`src/rtl/vreq_sequencer.sv`:
```
// vreq_sequencer: pops vector-access descriptors (base, length, stride) from
// the descriptor FIFO and expands each one into a stream of per-element
// memory requests on a valid/ready interface, pulsing desc_done and counting
// every descriptor that runs to completion.
module vreq_sequencer #(
  parameter int WIDTH  = 32,
  parameter int ADDR_W = 16,
  parameter int LEN_W  = 8,
  parameter int CNT_W  = 16
) (
  input  logic              clk,
  input  logic              reset,
  input  logic              fifo_empty,
  input  logic [WIDTH-1:0]  fifo_rsp_data,
  output logic              fifo_rsp,
  output logic              mem_req_valid,
  output logic [ADDR_W-1:0] mem_req_addr,
  output logic [LEN_W-1:0]  mem_req_idx,
  output logic              mem_req_last,
  input  logic              mem_req_ready,
  output logic              busy,
  output logic              desc_done,
  output logic [CNT_W-1:0]  desc_cnt
);

  // Descriptor field positions inside a FIFO entry: addr | len | stride.
  localparam int STRIDE_W = 8;
  localparam int LEN_LSB  = STRIDE_W;
  localparam int ADDR_LSB = LEN_LSB + LEN_W;

  localparam logic [LEN_W-1:0] LEN_ONE = 1;
  localparam logic [CNT_W-1:0] CNT_ONE = 1;

  typedef enum logic {
    IDLE  = 1'b0,
    ISSUE = 1'b1
  } state_t;

  state_t                state;
  logic [LEN_W-1:0]      len_reg;
  logic [STRIDE_W-1:0]   stride_reg;

  // Decoded head-of-FIFO fields (only meaningful while !fifo_empty).
  logic [ADDR_W-1:0]     head_addr;
  logic [LEN_W-1:0]      head_len;
  logic [STRIDE_W-1:0]   head_stride;

  // Next-element bookkeeping used on an accepted, non-final request.
  logic [ADDR_W-1:0]     stride_ext;
  logic [LEN_W-1:0]      idx_next;
  logic [LEN_W-1:0]      len_m1;

  assign head_addr   = fifo_rsp_data[ADDR_LSB +: ADDR_W];
  assign head_len    = fifo_rsp_data[LEN_LSB +: LEN_W];
  assign head_stride = fifo_rsp_data[STRIDE_W-1:0];

  // Stride is two's complement; sign extension plus modulo addition gives
  // wrap-around in both directions with no overflow flag.
  assign stride_ext = {{(ADDR_W-STRIDE_W){stride_reg[STRIDE_W-1]}}, stride_reg};
  assign idx_next   = mem_req_idx + LEN_ONE;
  assign len_m1     = len_reg - LEN_ONE;

  // Pop strobe: combinational so the descriptor is consumed on the same edge
  // it is captured; forced low while reset is held.
  always_comb begin
    fifo_rsp = (state == IDLE) && !fifo_empty && !reset;
  end

  assign busy = (state != IDLE);

  // Sequencer FSM with registered request/completion outputs.
  always_ff @(posedge clk or posedge reset) begin
    if (reset) begin
      state         <= IDLE;
      len_reg       <= '0;
      stride_reg    <= '0;
      mem_req_valid <= 1'b0;
      mem_req_addr  <= '0;
      mem_req_idx   <= '0;
      mem_req_last  <= 1'b0;
      desc_done     <= 1'b0;
      desc_cnt      <= '0;
    end else begin
      desc_done <= 1'b0;
      case (state)
        IDLE: begin
          if (!fifo_empty) begin
            len_reg      <= head_len;
            stride_reg   <= head_stride;
            mem_req_addr <= head_addr;
            mem_req_idx  <= '0;
            if (head_len != '0) begin
              state         <= ISSUE;
              mem_req_valid <= 1'b1;
              mem_req_last  <= (head_len == LEN_ONE);
            end else begin
              // Empty descriptor: completes immediately without any request.
              desc_done <= 1'b1;
              desc_cnt  <= desc_cnt + CNT_ONE;
            end
          end
        end
        ISSUE: begin
          // valid is always high here, so ready alone marks the handshake.
          if (mem_req_ready) begin
            if (mem_req_last) begin
              state         <= IDLE;
              mem_req_valid <= 1'b0;
              mem_req_last  <= 1'b0;
              desc_done     <= 1'b1;
              desc_cnt      <= desc_cnt + CNT_ONE;
            end else begin
              mem_req_addr <= mem_req_addr + stride_ext;
              mem_req_idx  <= idx_next;
              mem_req_last <= (idx_next == len_m1);
            end
          end
        end
        default: begin
          state         <= IDLE;
          mem_req_valid <= 1'b0;
        end
      endcase
    end
  end

endmodule
```
`config.mk`:
```
export PLATFORM = ihp-sg13g2
export DESIGN_NAME = vreq_sequencer
export DESIGN_NICKNAME = d
export VERILOG_FILES = /design/src/rtl/vreq_sequencer.sv
export SDC_FILE = /design/constraint.sdc
export NUM_CORES = 1
export LEC_CHECK = 0
export BUFFER_PORTS_ARGS = -buffer_cell sg13g2_buf_1
export CORE_AREA = 20 20 135 138
export DETAILED_ROUTE_END_ITERATION = 7
export DIE_AREA = 0 0 155 158
export PLACE_DENSITY = 0.83
export SLEW_MARGIN = 20
export SYNTH_ARGS = -nofsm -noshare
export SYNTH_HDL_FRONTEND = slang
export SYNTH_SLANG_ARGS = --single-unit
```
`constraint.sdc`:
```
create_clock -name clk -period 1.6 [get_ports clk]
set_clock_uncertainty 0.15 [all_clocks]
set_input_delay 0.24 -clock clk [delete_from_list [all_inputs] [get_ports clk]]
set_output_delay 0.24 -clock clk [all_outputs]
set_load 0.02 [all_outputs]
```
==> impl_metrics.json, run 1 <==
{
  "status": "complete, but fails checks",
  "violations": "fanout limit, setup timing",
  "drv_cap": 0,
  "final_max_slew_viol_count": 0,
  "fill_cells": 638,
  "grt_max_degree": 17,
  "fmax_mhz": 609.8,
  "fin_crit_sh_pct": 102.5,
  "p_per_area_mw_per_mm2": 863.5,
  "clkTransAtPathRegs_ns": 0.03,
  "die_height_um": 158,
  "hold_viol": 0,
  "port_buffers": 80,
  "wirelength_metal2_um": 8440,
  "holdCritPathClass": "input pin to flop",
  "synth_common_cells": "dfrbpq_1, o21ai_1, nand2_1, nand3_1, nor2_1",
  "floorplan.tapcells": 0,
  "cts_root_buf": "buf_4",
  "worstPathRequired_ns": 1.66,
  "hold_slack_ns": 0.03015,
  "metal3RoutedLength_um": 5970,
  "rsz0062_at_grt": "yes",
  "syn-num-nets": 446,
  "rows": 30,
  "antenna_left": 0,
  "die_w_um": 155,
  "routed_wl_um": 15240,
  "numCtsBuffers": 17,
  "grt_pass1_vias": 3444,
  "ys_warn_count": 1,
  "peakVddDrop_mv": 12.81,
  "drive_above_1_share_pct": 8.007,
  "vias_per_cell": 6.002,
  "top_regs": "desc_cnt: 16 flops, mem_req_addr: 16 flops",
  "grt_pass1_wl_um": 22700,
  "period_needed_ns": 1.640,
  "relSlewSlack_pct": 86.75,
  "cp_data_arrival_time_ns": 1.70,
  "cts.sinks": 60,
  "dpl.hpwl_um": 11340,
  "critPathLaunchType": "flop",
  "worstMarginPinSlew_ns": 0.3323,
  "globalplace.congestion": 0.5402,
  "antenna_cells": 0,
  "tns_ns": -0.04162,
  "metal4_length_um": 783,
  "dieArea_mm2": 0.02449,
  "yosysMostFrequentCell": "dfrbpq_1",
  "antenna_found_initial": 0,
  "drv_fanout": 1,
  "cts_tree": "built",
  "p_leak_uw": 0.3389,
  "postSynthAreaPerCell_um2": 15.94,
  "synth_ff_type": "dfrbpq_1",
  "firstDrtPassIters": 4,
  "final.setup.worst_slack_ns": -0.03983,
  "vias": 3673,
  "netlist_instances": 410,
  "first_iter_violations": 289,
  "pin_count": 81,
  "cp-end-kind": "flop",
  "htreeDepth": 4,
  "synth-seq-cells": 60,
  "finalSetupViolations": 2,
  "track_usage_pct": 8.308,
  "synth_cell_types": 33,
  "start_util_pct": 50.22,
  "yosys.area.top_type": "dfrbpq_1",
  "synth_top_area_share_pct": 44.99,
  "grt_overflow_total": 0,
  "nNetsFinal": 636,
  "ys_seq_area_share_pct": 44.99,
  "synth_area_mm2": 0.006534,
  "worstSetupPathType": "flop to flop",
  "synth.area.top_cells": "dfrbpq_1, o21ai_1, mux2_1",
  "drc": 0,
  "clk_latency_ns": 0.33,
  "syn_to_final_growth_pct": 30.24,
  "cp_max_fo": 7,
  "core-area_mm2": 0.01301,
  "avgRoutedWirePerCell_um": 24.90,
  "clock_path_buffers": 2
}
-- timing repair --
item,in CTS,in global routing
endpoints found under the hold margin,21,0
resized for setup,4,13
setup endpoints to repair,6,18
setup buffers,2,24
hold buffers,21,0
pin swaps,4,15
-- power breakdown --
group	total [uW]	internal (uW)	switching, uW
Combinational	2950	1300	1650
Sequential	3120	2770	353
Clock	1280	829	450
-- final timing paths --
check	from	end	slack, ns	cells after the start
worst max-delay path	mem_req_addr[1]$_DFFE_PP0P_	mem_req_addr[10]$_DFFE_PP0P_	-0.04	9
worst min-delay path	fifo_rsp_data[18]	mem_req_addr[2]$_DFFE_PP0P_	0.03	3
worst max register to register	mem_req_addr[1]$_DFFE_PP0P_	mem_req_addr[10]$_DFFE_PP0P_	-0.04	9
worst min register to register	desc_cnt[15]$_DFFE_PP0P_	desc_cnt[15]$_DFFE_PP0P_	0.13	1
max in group asynchronous	reset	mem_req_addr[14]$_DFFE_PP0P_	0.87	4
min in group asynchronous	reset	len_reg[0]$_DFFE_PP0P_	0.05	2
-- critical path, stage by stage (launching register included) --
cell      delay (ns)
dfrbpq_2        0.20
a22oi_1         0.10
o21ai_1         0.16
a22oi_1         0.13
a221oi_1        0.18
buf_4           0.16
buf_1           0.08
mux2_1          0.16
mux2_1          0.13
nand3_1         0.06
-- layout by cell type (no fill, tap or decap), drive strengths merged, types with 21 or more instances in the layout --
master,Yosys,routed
nor2,25,25
dlygate4sd3,0,21
dfrbpq,60,60
mux2,21,21
o21ai,45,45
xnor2,23,23
buf,33,210
inv,21,25
nand2,37,37
nand3,26,26
-- layout make-up --
type                            count  area (um^2)  share of cell area (%)
Clock buffer                       27        464.5                   5.458
Clock inverter                      4        21.77                  0.2559
Inverter                           21        117.9                   1.386
Multi-Input combinational cell    296         3239                   38.06
Sequential cell                    60         2948                   34.65
Timing Repair Buffer              204         1718                   20.19
-- stage by stage --
step	cells	total power [uW]	util, %	cell area, um^2	setup WS [ns]
4_1_cts	589	7180	63.61	8275	0.008950
3_3_place_gp	535	5661	57.00	7415	-0.06921
5_1_grt	612	7756	65.41	8510	-0.1304
2_1_floorplan	410	5025	-	6541	0.004735
6_report	612	7348	65.41	8510	-0.03983
3_5_place_dp	535	5800	57.00	7415	-0.1259
-- cell families after synthesis --
family	after synthesis	share of synthesized area, %
mux	21	5.832
simple gates	160	23.08
xor+xnor	34	7.554
flops	60	44.99
compound gates	81	12.29
buf+inv	54	6.249
-- routing by layer --
layer / vias up / track usage, % / share of wire, %
Metal1: 1880 / - / -
Metal2: 1637 / 23.45 / 55
Metal3: 147 / 11.44 / 39
Metal4: 9 / 0 / 5.1
Metal5: - / 0 / 0.30
No activity file was read; power rests on OpenSTA's default activity.
==> run 2: changes to the inputs <==
- HOLD_SLACK_MARGIN: default -> 0.02
- clock period: 1.6 -> 1.5 ns (I/O delays scaled with it)
==> impl_metrics.json, run 2 (same netlist as run 1, synthesis figures left out) <==
{
  "status": "complete, but fails checks",
  "violations": "fanout limit, setup timing",
  "p_per_area_mw_per_mm2": 910.8,
  "vias": 3842,
  "grt_overflow_total": 0,
  "slowest_delay_ns": 0.20,
  "rows": 30,
  "drv_fanout": 1,
  "track_usage_pct": 8.685,
  "first_iter_violations": 191,
  "start_util_pct": 50.22,
  "cp_data_arrival_time_ns": 1.61,
  "regArea_mm2": 0.002957,
  "routed_wl_um": 15680,
  "core-area_mm2": 0.01301,
  "fmax_mhz": 647.7,
  "final_cell_mix": "buf_1, dfrbpq_1, o21ai_1, nand2_1, dlygate4sd3_1",
  "worstPathRequired_ns": 1.57,
  "fin_crit_sh_pct": 102.9,
  "final_max_slew_viol_count": 0,
  "final.setup.worst_slack_ns": -0.04390,
  "critPathLaunchType": "flop",
  "cts_root_buf": "buf_4",
  "rr_worst_depth": 8,
  "relSlewSlack_pct": 90.36,
  "drive_above_1_share_pct": 10.44,
  "finalSetupViolations": 7,
  "nNetsFinal": 655,
  "peakVddDrop_mv": 10.70,
  "firstDrtPassIters": 4,
  "period_needed_ns": 1.544,
  "hold_slack_ns": 0.05159,
  "drc": 0,
  "die_height_um": 158,
  "r2r_start": "stride_reg[1]$_DFFE_PP0P_",
  "htreeDepth": 4,
  "cp-end-kind": "flop",
  "vias_per_cell": 6.079,
  "pin_count": 81,
  "multi_input_area_mm2": 0.003226,
  "globalplace.congestion": 0.5455,
  "layout_commonest_cell": "buf_1",
  "grt_max_degree": 17,
  "fill_cells": 591,
  "holdCritPathClass": "input pin to asynchronous set/reset pin",
  "cp_max_fo": 7,
  "antenna_left": 0,
  "clkTransAtPathRegs_ns": 0.03,
  "p_leak_uw": 0.3311,
  "tns_ns": -0.1985,
  "totalPowerFinal_uw": 8051,
  "cts.sinks": 60,
  "antenna_cells": 0,
  "dpl.hpwl_um": 11420,
  "die_w_um": 155,
  "floorplan.tapcells": 0,
  "drv_cap": 0,
  "numCtsBuffers": 17,
  "grt_pass1_wl_um": 23830,
  "critPathMostFrequentCell": "a22oi_1",
  "grt_pass1_vias": 3675,
  "avgRoutedWirePerCell_um": 24.81,
  "worstMarginPinSlew_ns": 0.2418,
  "rsz0062_at_grt": "yes",
  "port_buffers": 80,
  "dp_slack_ns": -0.2223,
  "dieArea_mm2": 0.02449,
  "clk_latency_ns": 0.34,
  "antenna_found_initial": 0,
  "hold_viol": 0,
  "rrSetupSlack_ns": -0.04,
  "crit_chain": "a22oi_1, o21ai_1, a22oi_1, a221oi_1, buf_4, mux2_1, nor4_1, or3_1",
  "worstSetupPathType": "flop to flop",
  "top_regs": "desc_cnt: 16 flops, mem_req_addr: 16 flops",
  "slowest_stage": "dfrbpq_2",
  "cts_tree": "built",
  "clock_path_buffers": 2,
  "timing.rr.end": "mem_req_addr[9]$_DFFE_PP0P_",
  "syn_to_final_growth_pct": 35.30
}
==> run 2: cell types whose count changed in the layout (fill, tap and decap cells not counted), sizes merged <==
cell / delta
buf: +11
dlygate4sd3: +9
==> run 2: area by class of cell <==
cell class / instances / share of cell area, %
timing repair buffer: 223 / 23.15
clock inverter: 4 / 0.2463
clock buffer: 28 / 5.337
inverter: 21 / 1.314
multi-input combinational: 296 / 36.49
sequential: 60 / 33.46
==> run 2: through the flow <==
stage,cell area [um^2],util (%),cells
3_3_place_gp,7552,58.05,547
5_1_grt,8840,67.95,632
6_report,8840,67.95,632
4_1_cts,8635,66.37,614
3_5_place_dp,7552,58.05,547
2_1_floorplan,6581,-,410
==> run 2: worst max path at each step <==
| stage | startpoint | end | slack, ns |
|---|---|---|---|
| 3_5_place_dp | fifo_rsp_data[13] | desc_cnt[9]$_DFFE_PP0P_ | -0.22 |
| 5_1_grt | stride_reg[1]$_DFFE_PP0P_ | mem_req_addr[9]$_DFFE_PP0P_ | -0.17 |
| 2_1_floorplan | mem_req_addr[1]$_DFFE_PP0P_ | mem_req_addr[9]$_DFFE_PP0P_ | -0.07 |
| 6_report | stride_reg[1]$_DFFE_PP0P_ | mem_req_addr[9]$_DFFE_PP0P_ | -0.04 |
| 3_3_place_gp | fifo_rsp_data[13] | desc_cnt[9]$_DFFE_PP0P_ | -0.12 |
| 4_1_cts | stride_reg[1]$_DFFE_PP0P_ | mem_req_addr[9]$_DFFE_PP0P_ | -0.05 |
==> run 2: repair_timing <==
action,in CTS,in global routing
setup endpoints to repair,10,21
gates resized for setup,11,16
setup buffers,5,19
endpoints found under the hold margin,30,0
pin swaps,11,22
hold buffers,30,0
==> run 2: power breakdown <==
part | switching [uW] | internal, uW | total, uW
Clock | 494 | 893 | 1390
Combinational | 1810 | 1540 | 3350
Sequential | 348 | 2970 | 3310
Total | 2660 | 5400 | 8050
==> run 2: layer usage <==
| layer | track usage (%) | up-vias | wire length [um] |
|---|---|---|---|
| Metal5 | 0 | - | 68 |
| Metal4 | 0 | 8 | 846 |
| Metal3 | 12.73 | 173 | 6437 |
| Metal2 | 23.47 | 1744 | 8325 |
| Metal1 | - | 1917 | - |
==> run 2: critical path: cells and delay by family, from the launching register on <==
kind / cells / cell delay [ns]
multiplexers: 1 / 0.18
buffers and inverters: 1 / 0.16
AO/OA/AOI/OAI: 4 / 0.50
AND/OR/NAND/NOR: 2 / 0.23
flip-flops: 1 / 0.20
==> run 3: changes to the inputs <==
- RECOVER_POWER: default -> 25
==> impl_metrics.json, run 3 (same netlist as run 1, synthesis figures left out) <==
{
  "cp-end-kind": "flop",
  "metal3RoutedLength_um": 6462,
  "nNetsFinal": 655,
  "antenna_cells": 0,
  "vias": 3831,
  "top_regs": "desc_cnt: 16 flops, mem_req_addr: 16 flops",
  "placed_cell_area_mm2": 0.007552,
  "worstMarginPinSlew_ns": 0.2798,
  "fmax_mhz": 647.9,
  "holdCritPathClass": "input pin to flop",
  "avgRoutedWirePerCell_um": 24.80,
  "final.setup.worst_slack_ns": -0.04344,
  "fin_area_mm2": 0.008816,
  "drv_cap": 0,
  "antenna_found_initial": 0,
  "first_iter_violations": 178,
  "hold_viol": 0,
  "cts_tree": "built",
  "metal4_length_um": 827,
  "start_util_pct": 50.22,
  "post-route-util_pct": 67.77,
  "grt_overflow_total": 0,
  "grt_pass1_vias": 3675,
  "pin_count": 81,
  "core-area_mm2": 0.01301,
  "worstSetupPathType": "flop to flop",
  "critPathLaunchType": "flop",
  "dp_slack_ns": -0.2223,
  "relSlewSlack_pct": 88.84,
  "peakVddDrop_mv": 10.69,
  "p_per_area_mw_per_mm2": 912.8,
  "rows": 30,
  "numCtsBuffers": 17,
  "clk_latency_ns": 0.34,
  "grt_pass1_wl_um": 23830,
  "wirelength_metal2_um": 8349,
  "routed_wl_um": 15670,
  "period_needed_ns": 1.543,
  "multi_input_area_mm2": 0.003226,
  "firstDrtPassIters": 4,
  "hp-start": "fifo_rsp_data[20]",
  "violations": "fanout limit, setup timing",
  "grt_max_degree": 17,
  "cts_root_buf": "buf_4",
  "startpoint": "stride_reg[1]$_DFFE_PP0P_",
  "layout_commonest_cell": "buf_1",
  "fin_crit_sh_pct": 102.9,
  "p_leak_uw": 0.3310,
  "floorplan.tapcells": 0,
  "finalSetupViolations": 7,
  "cp_data_arrival_time_ns": 1.61,
  "worstPathRequired_ns": 1.57,
  "htreeDepth": 4,
  "clkTransAtPathRegs_ns": 0.03,
  "rsz0062_at_grt": "yes",
  "cts.sinks": 60,
  "track_usage_pct": 8.685,
  "status": "complete, but fails checks",
  "final_max_slew_viol_count": 0,
  "syn_to_final_growth_pct": 34.93,
  "drc": 0,
  "dieArea_mm2": 0.02449,
  "drv_fanout": 1,
  "die_w_um": 155,
  "fill_cells": 597,
  "port_buffers": 80,
  "die_height_um": 158,
  "regArea_mm2": 0.002957,
  "r2r_start": "stride_reg[1]$_DFFE_PP0P_",
  "drive_above_1_share_pct": 9.652,
  "clock_path_buffers": 2,
  "vias_per_cell": 6.062,
  "final_cell_mix": "buf_1, dfrbpq_1, o21ai_1, nand2_1, dlygate4sd3_1",
  "cp_max_fo": 7,
  "antenna_left": 0,
  "globalplace.congestion": 0.5455,
  "dpl.hpwl_um": 11420
}
==> run 3: cell count changes in the layout (fill, tap and decap cells not counted) <==
cell	before	now
buf_1	181	185
inv_1	24	25
buf_8	21	20
buf_2	16	13
inv_2	1	0
==> run 3: final cells by class <==
type / instances / area share (%)
Clock buffer: 28 / 5.351
Sequential cell: 60 / 33.55
Clock inverter: 4 / 0.2470
Multi-Input combinational cell: 296 / 36.59
Inverter: 21 / 1.297
Timing Repair Buffer: 223 / 22.97
==> run 3: routing by layer <==
metal | part of all wire, % | global-route usage (%) | vias up
Metal1 | - | - | 1915
Metal2 | 53 | 23.47 | 1741
Metal3 | 41 | 12.73 | 170
Metal4 | 5.3 | 0 | 5
Metal5 | 0.22 | 0 | -
==> run 3: worst paths after layout <==
| path | cells after the start | endpoint | slack [ns] |
|---|---|---|---|
| hold / removal | 4 | mem_req_addr[4]$_DFFE_PP0P_ | 0.05 |
| setup reg to reg | 8 | mem_req_addr[9]$_DFFE_PP0P_ | -0.04 |
| min in group asynchronous | 2 | mem_req_idx[1]$_DFFE_PP0P_ | 0.12 |
| hold reg to reg | 1 | desc_cnt[15]$_DFFE_PP0P_ | 0.13 |
| setup / recovery | 8 | mem_req_addr[9]$_DFFE_PP0P_ | -0.04 |
| max in group asynchronous | 4 | mem_req_idx[5]$_DFFE_PP0P_ | 0.47 |
==> run 3: power by group <==
group          switching [uW]  internal, uW
Clock                     493           893
Combinational            1810          1530
Sequential                348          2960
==> run 3: critical path, stage by stage, from the launching register on <==
cell,delay [ns]
dfrbpq_2,0.20
a22oi_1,0.08
o21ai_1,0.14
a22oi_1,0.11
a221oi_1,0.17
buf_4,0.16
mux2_1,0.18
nor4_1,0.12
or3_1,0.11
==> run 3: timing repair <==
action	4_1_cts	5_1_grt
hold buffers	30	0
setup buffers	5	19
endpoints found under the hold margin	30	0
gates resized for setup	11	16
pin swaps	11	22
setup endpoints to repair	10	21
==> run 3: per-stage QoR <==
stage                     total power (uW)  setup TNS, ns  hold WS (ns)  cells
final                                 8048        -0.1960       0.04976    632
after global routing                  8489         -1.512       0.04283    632
after CTS                             7845        -0.2660       0.03254    614
after detailed placement              6276         -2.005        0.1224    547
after global placement                6150        -0.8999        0.1196    547
after floorplan                       5402        -0.1652        0.1291    410
